**config.mk**
```make
export PLATFORM = asap7
export DESIGN_NAME = dma_read_req_arbiter
export DESIGN_NICKNAME = d
export VERILOG_FILES = /design/src/rtl/dma_read_req_arbiter.sv
export SDC_FILE = /design/constraint.sdc
export NUM_CORES = 1
export LEC_CHECK = 0
export BUFFER_PORTS_ARGS = -buffer_cell BUFx2_ASAP7_75t_R
export CAP_MARGIN = 20
export CORE_MARGIN = 2.5
export CORE_UTILIZATION = 52
export CORNER = BC
export CTS_CLUSTER_DIAMETER = 10
export DETAILED_ROUTE_END_ITERATION = 8
export MAX_ROUTING_LAYER = M5
export PLACE_DENSITY_LB_ADDON = 0.05
export SYNTH_ARGS = -nofsm -noshare
export SYNTH_HDL_FRONTEND = slang
export SYNTH_SLANG_ARGS = --single-unit
```
**constraint.sdc**
```tcl
# times in ps, capacitances in fF
create_clock -name i_clk -period 620 [get_ports i_clk]
set_clock_uncertainty 20 [all_clocks]
set_input_delay 124 -clock i_clk [delete_from_list [all_inputs] [get_ports i_clk]]
set_output_delay 124 -clock i_clk [all_outputs]
set_load 1 [all_outputs]
```
**src/rtl/dma_read_req_arbiter.sv**
```systemverilog
// Round-robin arbiter sharing one PCIe DMA read request port among channels,
// throttled by a limit on outstanding non-posted reads.
module dma_read_req_arbiter #(
    parameter int p_requesters      = 2,
    parameter int p_max_outstanding = 8
) (
    input  logic                       i_clk,
    input  logic                       i_rst,
    input  logic [32*p_requesters-1:0] req_addr,
    input  logic [10*p_requesters-1:0] req_len,
    input  logic [p_requesters-1:0]    req_valid,
    output logic [p_requesters-1:0]    req_done,
    output logic [7:0]                 req_tag,
    output logic [31:0]                dma_read_addr,
    output logic [9:0]                 dma_read_len,
    output logic                       dma_read_valid,
    input  logic                       dma_read_done,
    input  logic [7:0]                 current_tag,
    input  logic                       cpl_done,
    output logic [5:0]                 outstanding,
    output logic                       err_underflow
);

    localparam int IW = (p_requesters > 1) ? $clog2(p_requesters) : 1;

    typedef enum logic {
        IDLE,
        ISSUE
    } state_t;

    state_t          state;
    logic [IW-1:0]   grant;
    logic [IW-1:0]   last_grant;
    logic [IW-1:0]   winner;
    logic [IW-1:0]   cand;
    logic            found;
    logic            can_issue;
    logic            accept;

    assign can_issue = outstanding < 6'(p_max_outstanding);
    assign accept    = (state == ISSUE) && dma_read_done;

    // Search starts one past the previous winner and wraps.
    always_comb begin
        found  = 1'b0;
        winner = last_grant;
        cand   = last_grant;
        for (int k = 0; k < p_requesters; k++) begin
            cand = (cand == IW'(p_requesters - 1)) ? '0 : cand + 1'b1;
            if (!found && req_valid[cand]) begin
                found  = 1'b1;
                winner = cand;
            end
        end
    end

    always_comb begin
        req_done = '0;
        req_tag  = '0;
        if (accept) begin
            req_done[grant] = 1'b1;
            req_tag         = current_tag;
        end
    end

    always_ff @(posedge i_clk) begin
        if (i_rst) begin
            state          <= IDLE;
            grant          <= '0;
            last_grant     <= IW'(p_requesters - 1);
            dma_read_addr  <= '0;
            dma_read_len   <= '0;
            dma_read_valid <= 1'b0;
        end else begin
            unique case (state)
                IDLE: begin
                    if (found && can_issue) begin
                        dma_read_addr  <= req_addr[32*winner +: 32];
                        dma_read_len   <= req_len[10*winner +: 10];
                        grant          <= winner;
                        dma_read_valid <= 1'b1;
                        state          <= ISSUE;
                    end
                end
                ISSUE: begin
                    if (dma_read_done) begin
                        dma_read_valid <= 1'b0;
                        last_grant     <= grant;
                        state          <= IDLE;
                    end
                end
                default: state <= IDLE;
            endcase
        end
    end

    // An issue and a completion in the same cycle cancel out.
    always_ff @(posedge i_clk) begin
        if (i_rst) begin
            outstanding   <= '0;
            err_underflow <= 1'b0;
        end else if (accept && !cpl_done) begin
            outstanding <= outstanding + 6'd1;
        end else if (!accept && cpl_done) begin
            if (outstanding == '0) begin
                err_underflow <= 1'b1;
            end else begin
                outstanding <= outstanding - 6'd1;
            end
        end
    end

endmodule

```
== Yosys cells after proc, flatten, opt, wreduce, memory -nomap -nowiden ==
Cells that the tools add are included.

* Logic and storage cells: 64
* Bits in latches: 0
* Memory bits (writable): 0
* Register bits after elaboration: 53
* Memories kept: 0
* Bits in read-only memories: 0

* Multipliers: 1
* Add/subtract/negate cells: 4
* Reduce and logical (&&, ||, !) cells: 16
* Mux-type cells: 23
* Eq/ne operators: 3
* Shifts and indexed selects: 2
* Magnitude comparators: 5
* Div/mod/pow operators: 0
* Bitwise operators: 2

{| class="wikitable"
|+ Operators by type and width
! cell !! number
|-
| 64-bit by 7-bit variable part select with 32-bit output || 1
|-
| 20-bit by 6-bit variable part select with 10-bit output || 1
|-
| 6-bit 2-to-1 mux || 3
|-
| 1-bit 2-to-1 mux || 15
|-
| 8-bit 2-to-1 mux || 1
|-
| 2-bit AND reduction || 4
|-
| 6-bit by 1-bit adder with 6-bit output, second input constant || 1
|-
| 1-bit logical AND || 6
|-
| 6-bit zero test || 1
|-
| 1-bit by 2-bit less-than comparator with 1-bit output, second input constant || 3
|-
| 6-bit by 4-bit less-than comparator with 1-bit output, second input constant || 1
|-
| 2-bit inequality test, second input constant || 3
|-
| 6-bit by 1-bit subtractor with 6-bit output, second input constant || 1
|-
| 3-bit by 1-bit multiplier with 4-bit output, first input constant || 1
|-
| 1-bit case mux with 2 select lines || 2
|-
| 1-bit zero test || 3
|-
| 3-bit AND reduction || 1
|-
| 1-bit adder, second input constant || 2
|-
| 2-bit 2-to-1 mux || 1
|-
| 1-bit inverter || 2
|-
| 2-bit nonzero test || 1
|-
| 1-bit demux with 1-bit select || 1
|-
| 1-bit greater-or-equal comparator, second input constant || 1
|}

== Longest topological paths before layout ==
Gate-level depths: netlist (run 1).

* Depth after elaboration: 11
* Depth in mapped cells: 8
* Gate-level depth less buffers: 8

== Worst setup path before layout (run 1) ==
No wires, ideal clock.

* Kind: input-to-output
* From: input port dma_read_done
* To: output port req_done[1]
* Path slack: 310.3 ps
* Buffers on the path: 1
* Stages: 3
* Arrival time: 165.7 ps
* Cell sequence: BUFx2 > NAND2x1 > NOR2x1

* Longest elaborated chain between the ends: 2

{| class="wikitable"
|+ Ends and longest elaborated chain
! element !! RTL line !! RTL
|-
| from (decl) || 17 || <nowiki>input logic dma_read_done,</nowiki>
|-
| 1-bit logical AND || 41 || <nowiki>assign accept = (state == ISSUE) && dma_read_done;</nowiki>
|-
| 2-bit 2-to-1 mux || 60 || <nowiki>if (accept) begin</nowiki>
|-
| to (decl) || 12 || <nowiki>output logic [p_requesters-1:0] req_done,</nowiki>
|}

No other way between the ends.

== Final worst setup path (run 1) ==
Ends and elaborated chain as after synthesis.

==> results of run 1 <==
## critical path, stage by stage
cell	delay, ps
BUFx2_ASAP7_75t_R	25
NAND2x1_ASAP7_75t_R	19
NOR2x1_ASAP7_75t_R	9
BUFx2_ASAP7_75t_R	16
## registers in the layout (all words and copies together) (netlist names)
register        cells
dma_read_addr      32
dma_read_len       10
outstanding         6
dma_read_valid      1
err_underflow       1
grant               1
last_grant          1
state               1
## worst max path at each step
stage / from / endpoint / slack [ps]
floorplan: dma_read_done / req_done[1] / 310
global placement: req_valid[0] / dma_read_addr[22] / 225
detailed placement: req_valid[0] / dma_read_addr[21] / 223
CTS: req_valid[0] / dma_read_addr[21] / 271
global route: dma_read_done / req_done[1] / 277
finish: dma_read_done / req_done[1] / 280
## final cells by class
cell class	count	area (um^2)
Fill cell	510	25.2
Multi-Input combinational cell	229	22.6
Sequential cell	53	15.5
Timing Repair Buffer	159	11.9
Inverter	56	2.55
Tap cell	66	1.92
Clock buffer	8	1.27
## layout by cell type, fill, tap and decap left out, types with 2 or more instances in the layout
| cell | n |
|---|---|
| BUFx2_ASAP7_75t_R | 162 |
| DFFHQNx1_ASAP7_75t_R | 53 |
| INVx1_ASAP7_75t_R | 50 |
| NAND2x1_ASAP7_75t_R | 48 |
| AND2x2_ASAP7_75t_R | 46 |
| OA211x2_ASAP7_75t_R | 44 |
| AO21x1_ASAP7_75t_R | 43 |
| AND3x1_ASAP7_75t_R | 11 |
| INVx2_ASAP7_75t_R | 5 |
| OR3x1_ASAP7_75t_R | 5 |
| NOR2x1_ASAP7_75t_R | 5 |
| OA21x2_ASAP7_75t_R | 5 |
| OAI21x1_ASAP7_75t_R | 3 |
| AND3x2_ASAP7_75t_R | 2 |
| OR4x1_ASAP7_75t_R | 2 |
| XNOR2x1_ASAP7_75t_R | 2 |
| BUFx12_ASAP7_75t_R | 2 |
## per-stage QoR
step,cell area (um^2),hold WS (ps),cells
finish,55.6,28.0,571
global route,55.6,30.1,571
CTS,55.3,28.0,570
detailed placement,54.0,26.1,562
global placement,54.0,26.2,562
floorplan,43.3,27.2,364
## power by group
group	switching, mW	total, mW	internal, mW
logic	0.185	0.407	0.222
clock network	0.0424	0.0971	0.0547
registers	0.0530	0.292	0.239
total	0.280	0.796	0.516
## per-layer routing
layer | GRT usage, % | up-vias | part of all wire [%]
M5 | 4.64 | 0 | 13
M7 | - | - | 0
M2 | 12.2 | 1696 | 33
M4 | 5.34 | 101 | 15
M3 | 11.7 | 205 | 39
M6 | - | 0 | 0
M1 | - | 1467 | -
## synth_stat cells, drive strengths merged
| master | n | area (um^2) |
|---|---|---|
| AND2 | 47 | 4.17 |
| AND3 | 13 | 1.17 |
| AND4 | 2 | 0.219 |
| AO21 | 43 | 3.76 |
| AO22 | 1 | 0.131 |
| AO221 | 1 | 0.146 |
| AO31 | 1 | 0.233 |
| BUF | 26 | 2.76 |
| DFFHQN | 53 | 15.5 |
| FA | 1 | 0.204 |
| INV | 56 | 2.55 |
| NAND2 | 48 | 4.20 |
| NAND3 | 1 | 0.160 |
| NOR2 | 5 | 0.437 |
| OA21 | 5 | 0.510 |
| OA211 | 44 | 5.13 |
| OA22 | 1 | 0.146 |
| OA31 | 1 | 0.219 |
| OAI21 | 3 | 0.350 |
| OR3 | 5 | 0.437 |
| OR4 | 2 | 0.204 |
| OR5 | 2 | 0.233 |
| XNOR2 | 3 | 0.510 |
## cell families (layout without fill, tap and decap cells)
| kind of cell | count (synthesis) | count (layout) | synth area share, % |
|---|---|---|---|
| and+or+nand+nor | 125 | 125 | 25.9 |
| xor gates and xnor gates | 3 | 3 | 1.18 |
| AOI/OAI and AO/OA | 100 | 100 | 24.5 |
| adders and majority gates | 1 | 1 | 0.471 |
| DFF | 53 | 53 | 35.7 |
| buffers and inverters | 82 | 223 | 12.2 |
==> PnR_summary.wiki, run 1 <==
{| class="wikitable"
! Metric !! Value
|-
| Result of the run || complete, no violations
|-
| Wire length on M2 || 386 um
|-
| Number of post-CTS setup repair buffers || 0
|-
| Number of buffers added by the clock tree synthesis step || 5
|-
| Critical Path End Type || primary output
|-
| Resized Gates After CTS || 0
|-
| GRT overflow || 0
|-
| Hold path start || err_underflow
|-
| Post-layout min period || 340 ps
|-
| Final routed wire length divided by cell count || 2.05 um
|-
| Final total power || 0.796 mW
|-
| Fraction of layout cells with a size suffix above 1 || 54.9%
|-
| Critical path start-end classification || in -> out
|-
| Antenna diode count || 0
|-
| I/O Pins || 158
|-
| Port Buf Inserts || 157
|-
| End of the worst register-to-register path || dma_read_len[1]
|-
| Finish-stage setup viols || 0
|-
| Die area || 200 um^2
|-
| Netlist area before placement || 43.3 um^2
|-
| Antenna-violating nets left || 0
|-
| Total count of max-transition violations in the final report || 0
|-
| Part of the cycle the worst path needs || 54.8%
|-
| Post-synthesis cell count || 364
|-
| Placed wire-length estimate || 944 um
|-
| Max VDD drop || 3870 uV
|-
| Setup repair after global routing missed its margin || false
|-
| TritonCTS clock tree || built
|-
| Reg-to-reg setup timing slack || 325 ps
|-
| Detail Route M4 WL || 179 um
|-
| Static leakage power || 34.8 nW
|-
| Sequential share of the synthesized area || 35.7%
|-
| Clock slew at reported path FFs || 36 ps
|-
| DRT Wirelength || 1170 um
|-
| Final net count || 603
|-
| Flop and latch count out of synthesis || 53
|-
| Number of vias in the routed layout || 3,469
|-
| Worst R2R Start || state
|-
| Total of warnings raised by yosys || 1
|-
| Via count of the first global-routing pass || 3,400
|-
| Starting Density || 53.6%
|-
| Cell Rows || 33
|-
| Post-synthesis cell type count || 33
|-
| Fraction of the core area covered by cells at the end of the flow || 68.8%
|-
| Hold-fix buffers, CTS || 0
|-
| DRC errors left || 0
|-
| Critical path data arrival time || 196 ps
|-
| Cell depth of the worst min-delay path || 2
|-
| Ratio of total power to cell area || 14,300 nW/um^2
|-
| Setup WS pre-CTS || 223 ps
|-
| Endpoint required time on the critical path || 476 ps
|-
| First-pass iteration count of the detailed router || 4
|-
| Combined global-route utilization of all metal layers || 8.83%
|-
| Clock Latency Late Sink || 44 ps
|-
| Worst-case reg-to-reg path depth || 5
|-
| Layout area overhead || 28.4%
|-
| Achievable frequency || 2940 MHz
|-
| Die width || 14.1 um
|-
| Worst-case setup margin in the final layout || 280 ps
|-
| Slew of the pin with the lowest slew margin || 222 ps
|-
| Kind of path behind the tightest hold check || reg -> reg
|-
| Maximum number of pins on one net before global-route repair || 80
|-
| Violation count after the first detailed-route iteration || 104
|-
| Core Footprint || 80.8 um^2
|-
| Max capacitance violation total || 0
|-
| Final number of hold-violating endpoints || 0
|-
| Final total negative setup slack || 0 ps
|-
| Type of origin of the critical path || input pin
|-
| Die span in y || 14.1 um
|-
| Number of buffers on the longest clock path || 2
|-
| Post-Syn Nets || 463
|-
| Wire length of the first global-routing pass || 1720 um
|-
| TritonCTS sink count || 53
|-
| Mean Syn Cell Area || 0.119 um^2
|-
| Crit Path Max Fanout || 15
|-
| Routed length on M3 || 451 um
|-
| H-tree level count || 2
|-
| Worst slew slack as a fraction of its limit || 30.7%
|-
| Hold-critical path endpoint || err_underflow
|-
| Gp weighted congestion || 0.608
|-
| Vias per inst || 6.08
|-
| CTS root buf || BUFx2_ASAP7_75t_R
|}
No activity file was read; power rests on OpenSTA's default activity.
==> run 2: changes to the inputs <==
Settings changed: CORE_UTILIZATION 52 to 49.
Clock period 620 ps to 340 ps, I/O delays scaled along.
==> run 2 against run 1 <==
Compared with the run above: first-iteration DRC count decreased by 22%; flip-flop and latch count unchanged; global-route usage decreased by 0.056 points; worst setup slack got worse by 200 ps; highest routed layer unchanged; final cell count increased by 0.70%; combinational power increased by 81%; final area decreased by 0.71%; critical path depth unchanged; wire length increased by 1.5%; sequential share of layout area increased by 0.20 points; power increased by 72%; largest power group unchanged.
==> PnR_summary.wiki, run 2 (synthesis gave the netlist of run 1 again) <==
{| class="wikitable"
! Metric !! Value
|-
| Maximum number of pins on one net before global-route repair || 43 (was 80)
|-
| Kind of path behind the tightest hold check || in -> reg (was reg -> reg)
|-
| Final net count || 606 (was 603)
|-
| Reg-to-reg setup timing slack || 84 ps (was 325 ps)
|-
| Max FFs per register || 32 (unchanged)
|-
| Part of the cycle the worst path needs || 75.9%
|-
| Clock slew at reported path FFs || 32 ps (was 36 ps)
|-
| Finish-stage setup viols || 0 (unchanged)
|-
| I/O Pins || 158 (unchanged)
|-
| Static leakage power || 34.2 nW (was 34.8 nW)
|-
| TritonCTS clock tree || built (unchanged)
|-
| Starting Density || 50.5% (was 53.6%)
|-
| Achievable frequency || 3870 MHz
|-
| Number of post-CTS setup repair buffers || 0 (unchanged)
|-
| Endpoint required time on the critical path || 252 ps (was 476 ps)
|-
| Resized Gates After CTS || 0 (unchanged)
|-
| Hold-fix buffers, CTS || 0 (unchanged)
|-
| Core Footprint || 85.8 um^2 (was 80.8 um^2)
|-
| Number of vias in the routed layout || 3,498 (was 3,469)
|-
| Vias per inst || 6.08 (about the same)
|-
| Die area || 207 um^2 (was 200 um^2)
|-
| Critical path data arrival time || 170 ps (was 196 ps)
|-
| Worst slew slack as a fraction of its limit || 53.7% (was 30.7%)
|-
| M2 GRT Util || 12.4% (was 12.2%)
|-
| Commonest non-fill, non-tap cell in the layout || BUFx2_ASAP7_75t_R (unchanged)
|-
| Max capacitance violation total || 0 (unchanged)
|-
| Total count of max-transition violations in the final report || 0 (unchanged)
|-
| Critical path start-end classification || reg -> out (was in -> out)
|-
| Critical path launch point || state (was dma_read_done)
|-
| Ratio of total power to cell area || 24,800 nW/um^2 (was 14,300 nW/um^2)
|-
| Die width || 14.4 um (was 14.1 um)
|-
| Placed wire-length estimate || 971 um (was 944 um)
|-
| Final routed wire length divided by cell count || 2.06 um (was 2.05 um)
|-
| Type of origin of the critical path || register (was input pin)
|-
| Final total negative setup slack || 0 ps (unchanged)
|-
| Final total power || 1.37 mW (was 0.796 mW)
|-
| Violation count after the first detailed-route iteration || 81 (was 104)
|-
| Fraction of layout cells with a size suffix above 1 || 55.0% (was 54.9%)
|-
| CTS root buf || BUFx2_ASAP7_75t_R (unchanged)
|-
| Via count of the first global-routing pass || 3,507 (was 3,400)
|-
| Number of buffers on the longest clock path || 2 (unchanged)
|-
| Port Buf Inserts || 157 (unchanged)
|-
| Combined global-route utilization of all metal layers || 8.78% (was 8.83%)
|-
| Fraction of the core area covered by cells at the end of the flow || 64.4% (was 68.8%)
|-
| Slew of the pin with the lowest slew margin || 148 ps (was 222 ps)
|-
| Worst-case reg-to-reg path depth || 5 (unchanged)
|-
| Result of the run || complete, no violations (unchanged)
|-
| Layout area overhead || 27.5% (was 28.4%)
|-
| Worst setup path end || req_done[1] (unchanged)
|-
| Setup WS pre-CTS || 63.0 ps (was 223 ps)
|-
| Gp weighted congestion || 0.573 (was 0.608)
|-
| End of the worst register-to-register path || dma_read_addr[22] (was dma_read_len[1])
|-
| Antenna diode count || 0 (unchanged)
|-
| Global-route track usage on M4 || 4.77% (was 5.34%)
|-
| Crit Path Max Fanout || 14 (was 15)
|-
| Critical Path End Type || primary output (unchanged)
|-
| Worst R2R Start || state (unchanged)
|-
| Wire length of the first global-routing pass || 1820 um (was 1720 um)
|-
| Post-layout min period || 258 ps
|-
| GRT overflow || 0 (unchanged)
|-
| Highest-count cells in the layout ignoring fill and taps || BUFx2_ASAP7_75t_R (163), DFFHQNx1_ASAP7_75t_R (53), INVx1_ASAP7_75t_R (50) (was BUFx2_ASAP7_75t_R (162), DFFHQNx1_ASAP7_75t_R (53), INVx1_ASAP7_75t_R (50))
|-
| First-pass iteration count of the detailed router || 2 (was 4)
|-
| Max VDD drop || 5870 uV (was 3870 uV)
|-
| Filler Cells Inserted || 530 (was 510)
|-
| Setup repair after global routing missed its margin || false (unchanged)
|-
| Biggest registers after layout || dma_read_addr x32, dma_read_len x10, outstanding x6 (unchanged)
|-
| DRT Wirelength || 1190 um (was 1170 um)
|-
| Clock Latency Late Sink || 42 ps (was 44 ps)
|-
| Number of buffers added by the clock tree synthesis step || 5 (unchanged)
|-
| Antenna-violating nets left || 0 (unchanged)
|-
| H-tree level count || 2 (unchanged)
|-
| Busiest layer in global routing || M2 (unchanged)
|-
| Cell Rows || 34 (was 33)
|-
| Final number of hold-violating endpoints || 0 (unchanged)
|-
| Most flops, register || dma_read_addr (unchanged)
|-
| Die span in y || 14.4 um (was 14.1 um)
|-
| Worst-case setup margin in the final layout || 81.8 ps (was 280 ps)
|-
| M3 capacity usage during global routing || 12.0% (was 11.7%)
|-
| TritonCTS sink count || 53 (unchanged)
|-
| DRC errors left || 0 (unchanged)
|}
run 2: cell count changes in the layout (fill, tap and decap cells not counted):
cell,delta
BUFx16f_ASAP7_75t_R,-1
BUFx2_ASAP7_75t_R,+1
BUFx6f_ASAP7_75t_R,+4
BUFx12_ASAP7_75t_R,-2
BUFx4f_ASAP7_75t_R,+1
BUFx24_ASAP7_75t_R,-1
run 2: layout make-up:
| class | count | area (um^2) | area share, % |
|---|---|---|---|
| clock buffer | 7 | 0.554 | 1.00 |
| tap | 68 | 1.98 | 3.59 |
| timing repair buffer | 162 | 12.1 | 21.9 |
| multi-input combinational | 229 | 22.6 | 40.9 |
| inverter | 56 | 2.55 | 4.62 |
| sequential | 53 | 15.5 | 28.0 |
run 2: worst min path at each step:
stage / from / to / slack [ps] / cells after the start
3_5_place_dp: err_underflow / err_underflow / 26 / 2
5_1_grt: i_rst / dma_read_valid / 12 / 2
4_1_cts: i_rst / dma_read_valid / 14 / 2
3_3_place_gp: err_underflow / err_underflow / 26 / 2
2_1_floorplan: dma_read_valid / dma_read_valid / 27 / 2
6_report: i_rst / dma_read_valid / 14 / 2
run 2: worst max-delay path, stage by stage, from the launching register on:
cell and delay (ps):
DFFHQNx1_ASAP7_75t_R 56, INVx2_ASAP7_75t_R 26, NAND2x1_ASAP7_75t_R 21, NOR2x1_ASAP7_75t_R 9, BUFx2_ASAP7_75t_R 16
run 2: through the flow:
stage | hold WS, ps | instance area, um^2 | instances
2_1_floorplan | 27.2 | 43.3 | 364
3_3_place_gp | 26.2 | 54.7 | 568
3_5_place_dp | 26.3 | 54.7 | 568
4_1_cts | 13.5 | 55.2 | 575
5_1_grt | 12.0 | 55.2 | 575
6_report | 14.2 | 55.2 | 575
run 2: where the power goes:
group | switching [mW] | total [mW] | internal (mW)
clock | 0.0715 | 0.102 | 0.0310
sequential | 0.0973 | 0.533 | 0.436
combinational | 0.338 | 0.735 | 0.397
run 2: layer usage:
layer	routed length, um	share of wire [%]	vias to the layer above
M7	0	0	-
M6	0	0	0
M5	133	11	0
M4	160	13	106
M3	487	41	202
M2	405	34	1719
M1	-	-	1471
==> run 3: changes to the inputs <==
Settings changed: CORE_UTILIZATION 49 to 44.
Clock period 340 ps to 210 ps, I/O delays scaled along.
==> run 3 against run 2 <==
Compared with the run above: the flow now finishes with violations (setup timing); final cell count grew 5.0%; wire length grew 3.2%; register-to-register slack lost 92 ps; final area grew 5.6%; largest power group unchanged; sequential share of layout area shrank 1.4 points; largest cell class unchanged; combinational power grew 77%; highest routed layer unchanged; die area grew 7.4%.
==> PnR_summary.wiki, run 3 (synthesis gave the netlist of run 1 again) <==
{| class="wikitable"
! Metric !! Value
|-
| Ratio of total power to cell area || 41,300 nW/um^2 (was 24,800 nW/um^2)
|-
| Clock Latency Late Sink || 45 ps (was 42 ps)
|-
| Number of vias in the routed layout || 3,624 (was 3,498)
|-
| Starting Density || 45.1% (was 50.5%)
|-
| Placed wire-length estimate || 1000 um (was 971 um)
|-
| Violation count after the first detailed-route iteration || 90 (was 81)
|-
| Crit path max-delay cell type || DFFHQNx2_ASAP7_75t_R (was DFFHQNx1_ASAP7_75t_R)
|-
| Vias per inst || 6.00 (was 6.08)
|-
| Internal power component || 1.56 mW (was 0.864 mW)
|-
| Fin area || 58.4 um^2 (was 55.2 um^2)
|-
| Worst-case reg-to-reg path depth || 8 (was 5)
|-
| CTS root buf || BUFx2_ASAP7_75t_R (unchanged)
|-
| Achievable frequency || 4560 MHz
|-
| Die area || 223 um^2 (was 207 um^2)
|-
| Worst-case setup margin in the final layout || -9.06 ps (was 81.8 ps)
|-
| Die span in y || 14.9 um (was 14.4 um)
|-
| Die width || 14.9 um (was 14.4 um)
|-
| Critical path data arrival time || 157 ps (was 170 ps)
|-
| Antenna-violating nets left || 0 (unchanged)
|-
| Max stage delay on crit path || 50 ps (was 56 ps)
|-
| Clock slew at reported path FFs || 38 ps (was 32 ps)
|-
| Port Buf Inserts || 157 (unchanged)
|-
| Fraction of layout cells with a size suffix above 1 || 57.9% (was 55.0%)
|-
| Crit path cell chain || INVx2 > BUFx6f > AND3x1 > BUFx3 (was INVx2 > NAND2x1 > NOR2x1 > BUFx2)
|-
| Post-layout min period || 219 ps
|-
| Routed length on M3 || 515 um (was 487 um)
|-
| Net switching power of the design || 0.856 mW (was 0.507 mW)
|-
| Biggest registers after layout || dma_read_addr x32, dma_read_len x10, outstanding x6 (unchanged)
|-
| Endpoint required time on the critical path || 148 ps (was 252 ps)
|-
| Cell depth of the worst min-delay path || 3 (was 2)
|-
| Max capacitance violation total || 0 (unchanged)
|-
| Cell Rows || 36 (was 34)
|-
| Max FFs per register || 32 (unchanged)
|-
| Hold-critical path endpoint || dma_read_len[2] (was dma_read_valid)
|-
| Placed cell areas || 56.3 um^2 (was 54.7 um^2)
|-
| Hold path start || req_len[12] (was i_rst)
|-
| Clk pwr share || 11.1% (was 7.5%)
|-
| Worst R2R Start || state (unchanged)
|-
| Register share of total power || 34.8% (was 38.9%)
|-
| TritonCTS clock tree || built (unchanged)
|-
| Final net count || 630 (was 606)
|-
| Setup repair after global routing missed its margin || true (was false)
|-
| Most flops, register || dma_read_addr (unchanged)
|-
| Layout area overhead || 34.7% (was 27.5%)
|-
| Antenna diode count || 0 (unchanged)
|-
| Worst hold slack || 7.18 ps (was 14.2 ps)
|-
| Maximum number of pins on one net before global-route repair || 44 (was 43)
|-
| GRT overflow || 0 (unchanged)
|-
| Commonest non-fill, non-tap cell in the layout || BUFx2_ASAP7_75t_R (unchanged)
|-
| Crit Path Max Fanout || 6 (was 14)
|-
| DRT Wirelength || 1220 um (was 1190 um)
|-
| Number of buffers on the longest clock path || 2 (unchanged)
|-
| Result of the run || finished with violations (was complete, no violations)
|-
| Non-filler instance count after layout || 604 (was 575)
|-
| Type of origin of the critical path || register (unchanged)
|-
| H-tree level count || 2 (unchanged)
|-
| Finish-stage setup viols || 12 (was 0)
|-
| Wire length on M2 || 414 um (was 405 um)
|-
| Reg-to-reg setup timing slack || -8 ps (was 84 ps)
|-
| Static leakage power || 37.3 nW (was 34.2 nW)
|-
| Kind of path behind the tightest hold check || in -> reg (unchanged)
|-
| Total count of max-transition violations in the final report || 0 (unchanged)
|-
| DRC errors left || 0 (unchanged)
|-
| Highest-count cells in the layout ignoring fill and taps || BUFx2_ASAP7_75t_R (158), INVx1_ASAP7_75t_R (50), DFFHQNx1_ASAP7_75t_R (50) (was BUFx2_ASAP7_75t_R (163), DFFHQNx1_ASAP7_75t_R (53), INVx1_ASAP7_75t_R (50))
|-
| Max VDD drop || 10,300 uV (was 5870 uV)
|-
| Critical path launch point || state (unchanged)
|-
| Via count of the first global-routing pass || 3,692 (was 3,507)
|-
| Core Footprint || 96.1 um^2 (was 85.8 um^2)
|-
| Combined global-route utilization of all metal layers || 8.48% (was 8.78%)
|-
| Part of the cycle the worst path needs || 104%
|-
| Worst slew slack as a fraction of its limit || 81.1% (was 53.7%)
|-
| Critical path start-end classification || reg -> out (unchanged)
|-
| Portion of total power attributed to combinational logic || 54.1% (was 53.6%)
|-
| Gp weighted congestion || 0.573 (about the same)
|-
| End of the worst register-to-register path || outstanding[4] (was dma_read_addr[22])
|-
| Violated checks || setup timing
|-
| I/O Pins || 158 (unchanged)
|-
| Switching share of power || 35.5% (was 37.0%)
|-
| Critical Path End Type || primary output (unchanged)
|-
| Final number of hold-violating endpoints || 0 (unchanged)
|-
| Total instance count after detailed placement || 588 (was 568)
|-
| Wire length of the first global-routing pass || 1900 um (was 1820 um)
|-
| Detail Route M4 WL || 159 um (was 160 um)
|-
| First-pass iteration count of the detailed router || 2 (unchanged)
|-
| Final routed wire length divided by cell count || 2.03 um (was 2.06 um)
|-
| TritonCTS sink count || 53 (unchanged)
|-
| Slew of the pin with the lowest slew margin || 60.4 ps (was 148 ps)
|-
| Number of buffers added by the clock tree synthesis step || 5 (unchanged)
|}
run 3: changes by cell type in the layout (fill, tap and decap cells not counted), sizes merged:
cell	delta
BUF	+24
INV	+1
run 3: final cells by class:
| type | instances | area [um^2] |
|---|---|---|
| tap | 72 | 2.10 |
| multi-input combinational | 229 | 22.6 |
| sequential | 53 | 15.5 |
| fill | 581 | 37.7 |
| timing repair buffer | 186 | 14.4 |
| clock inverter | 1 | 0.117 |
| inverter | 56 | 2.55 |
| clock buffer | 7 | 1.04 |
run 3: worst max path at each step:
stage / endpoint / slack (ps) / depth (start not counted)
4_1_cts: req_done[0] / -9 / 4
2_1_floorplan: outstanding[2] / -2 / 7
5_1_grt: req_done[0] / -16 / 4
3_5_place_dp: outstanding[4] / -9 / 9
6_report: req_done[0] / -9 / 4
3_3_place_gp: outstanding[2] / -8 / 9
run 3: power by group through the flow:
stage	Sequential [mW]	Combinational [mW]	Clock (mW)
2_1_floorplan	0.859	0.986	0
3_3_place_gp	0.864	1.26	0
3_5_place_dp	0.866	1.27	0
4_1_cts	0.849	1.30	0.271
5_1_grt	0.854	1.39	0.281
6_report	0.840	1.30	0.267
run 3: metal layers:
metal / track usage (%) / part of all wire [%]
M2: 11.8 / 34
M6: - / 0
M4: 4.27 / 13
M7: - / 0
M5: 4.10 / 11
M3: 12.0 / 42
run 3: critical path, delay by kind of cell, from the launching register on:
kind,cells,cell delay (ps)
buffers and inverters,3,42
DFF,1,50
and+or+nand+nor,1,21
run 3: per-stage QoR:
stage | util, % | power (mW) | setup WS (ps) | TNS [ps]
floorplan | - | 1.84 | -2.17 | -4.26
global placement | 58.6 | 2.13 | -7.99 | -16.9
detailed placement | 58.6 | 2.14 | -8.82 | -43.1
CTS | 60.4 | 2.42 | -8.80 | -75.2
global route | 60.8 | 2.52 | -15.6 | -150
finish | 60.8 | 2.41 | -9.06 | -69.2
run 3: repair_timing:
action,4_1_cts,5_1_grt
pin swaps,0,1
endpoints found under the hold margin,2,0
hold buffers,2,0
cloned,1,0
gates resized for setup,11,3
setup buffers,2,3
setup endpoints to repair,11,17
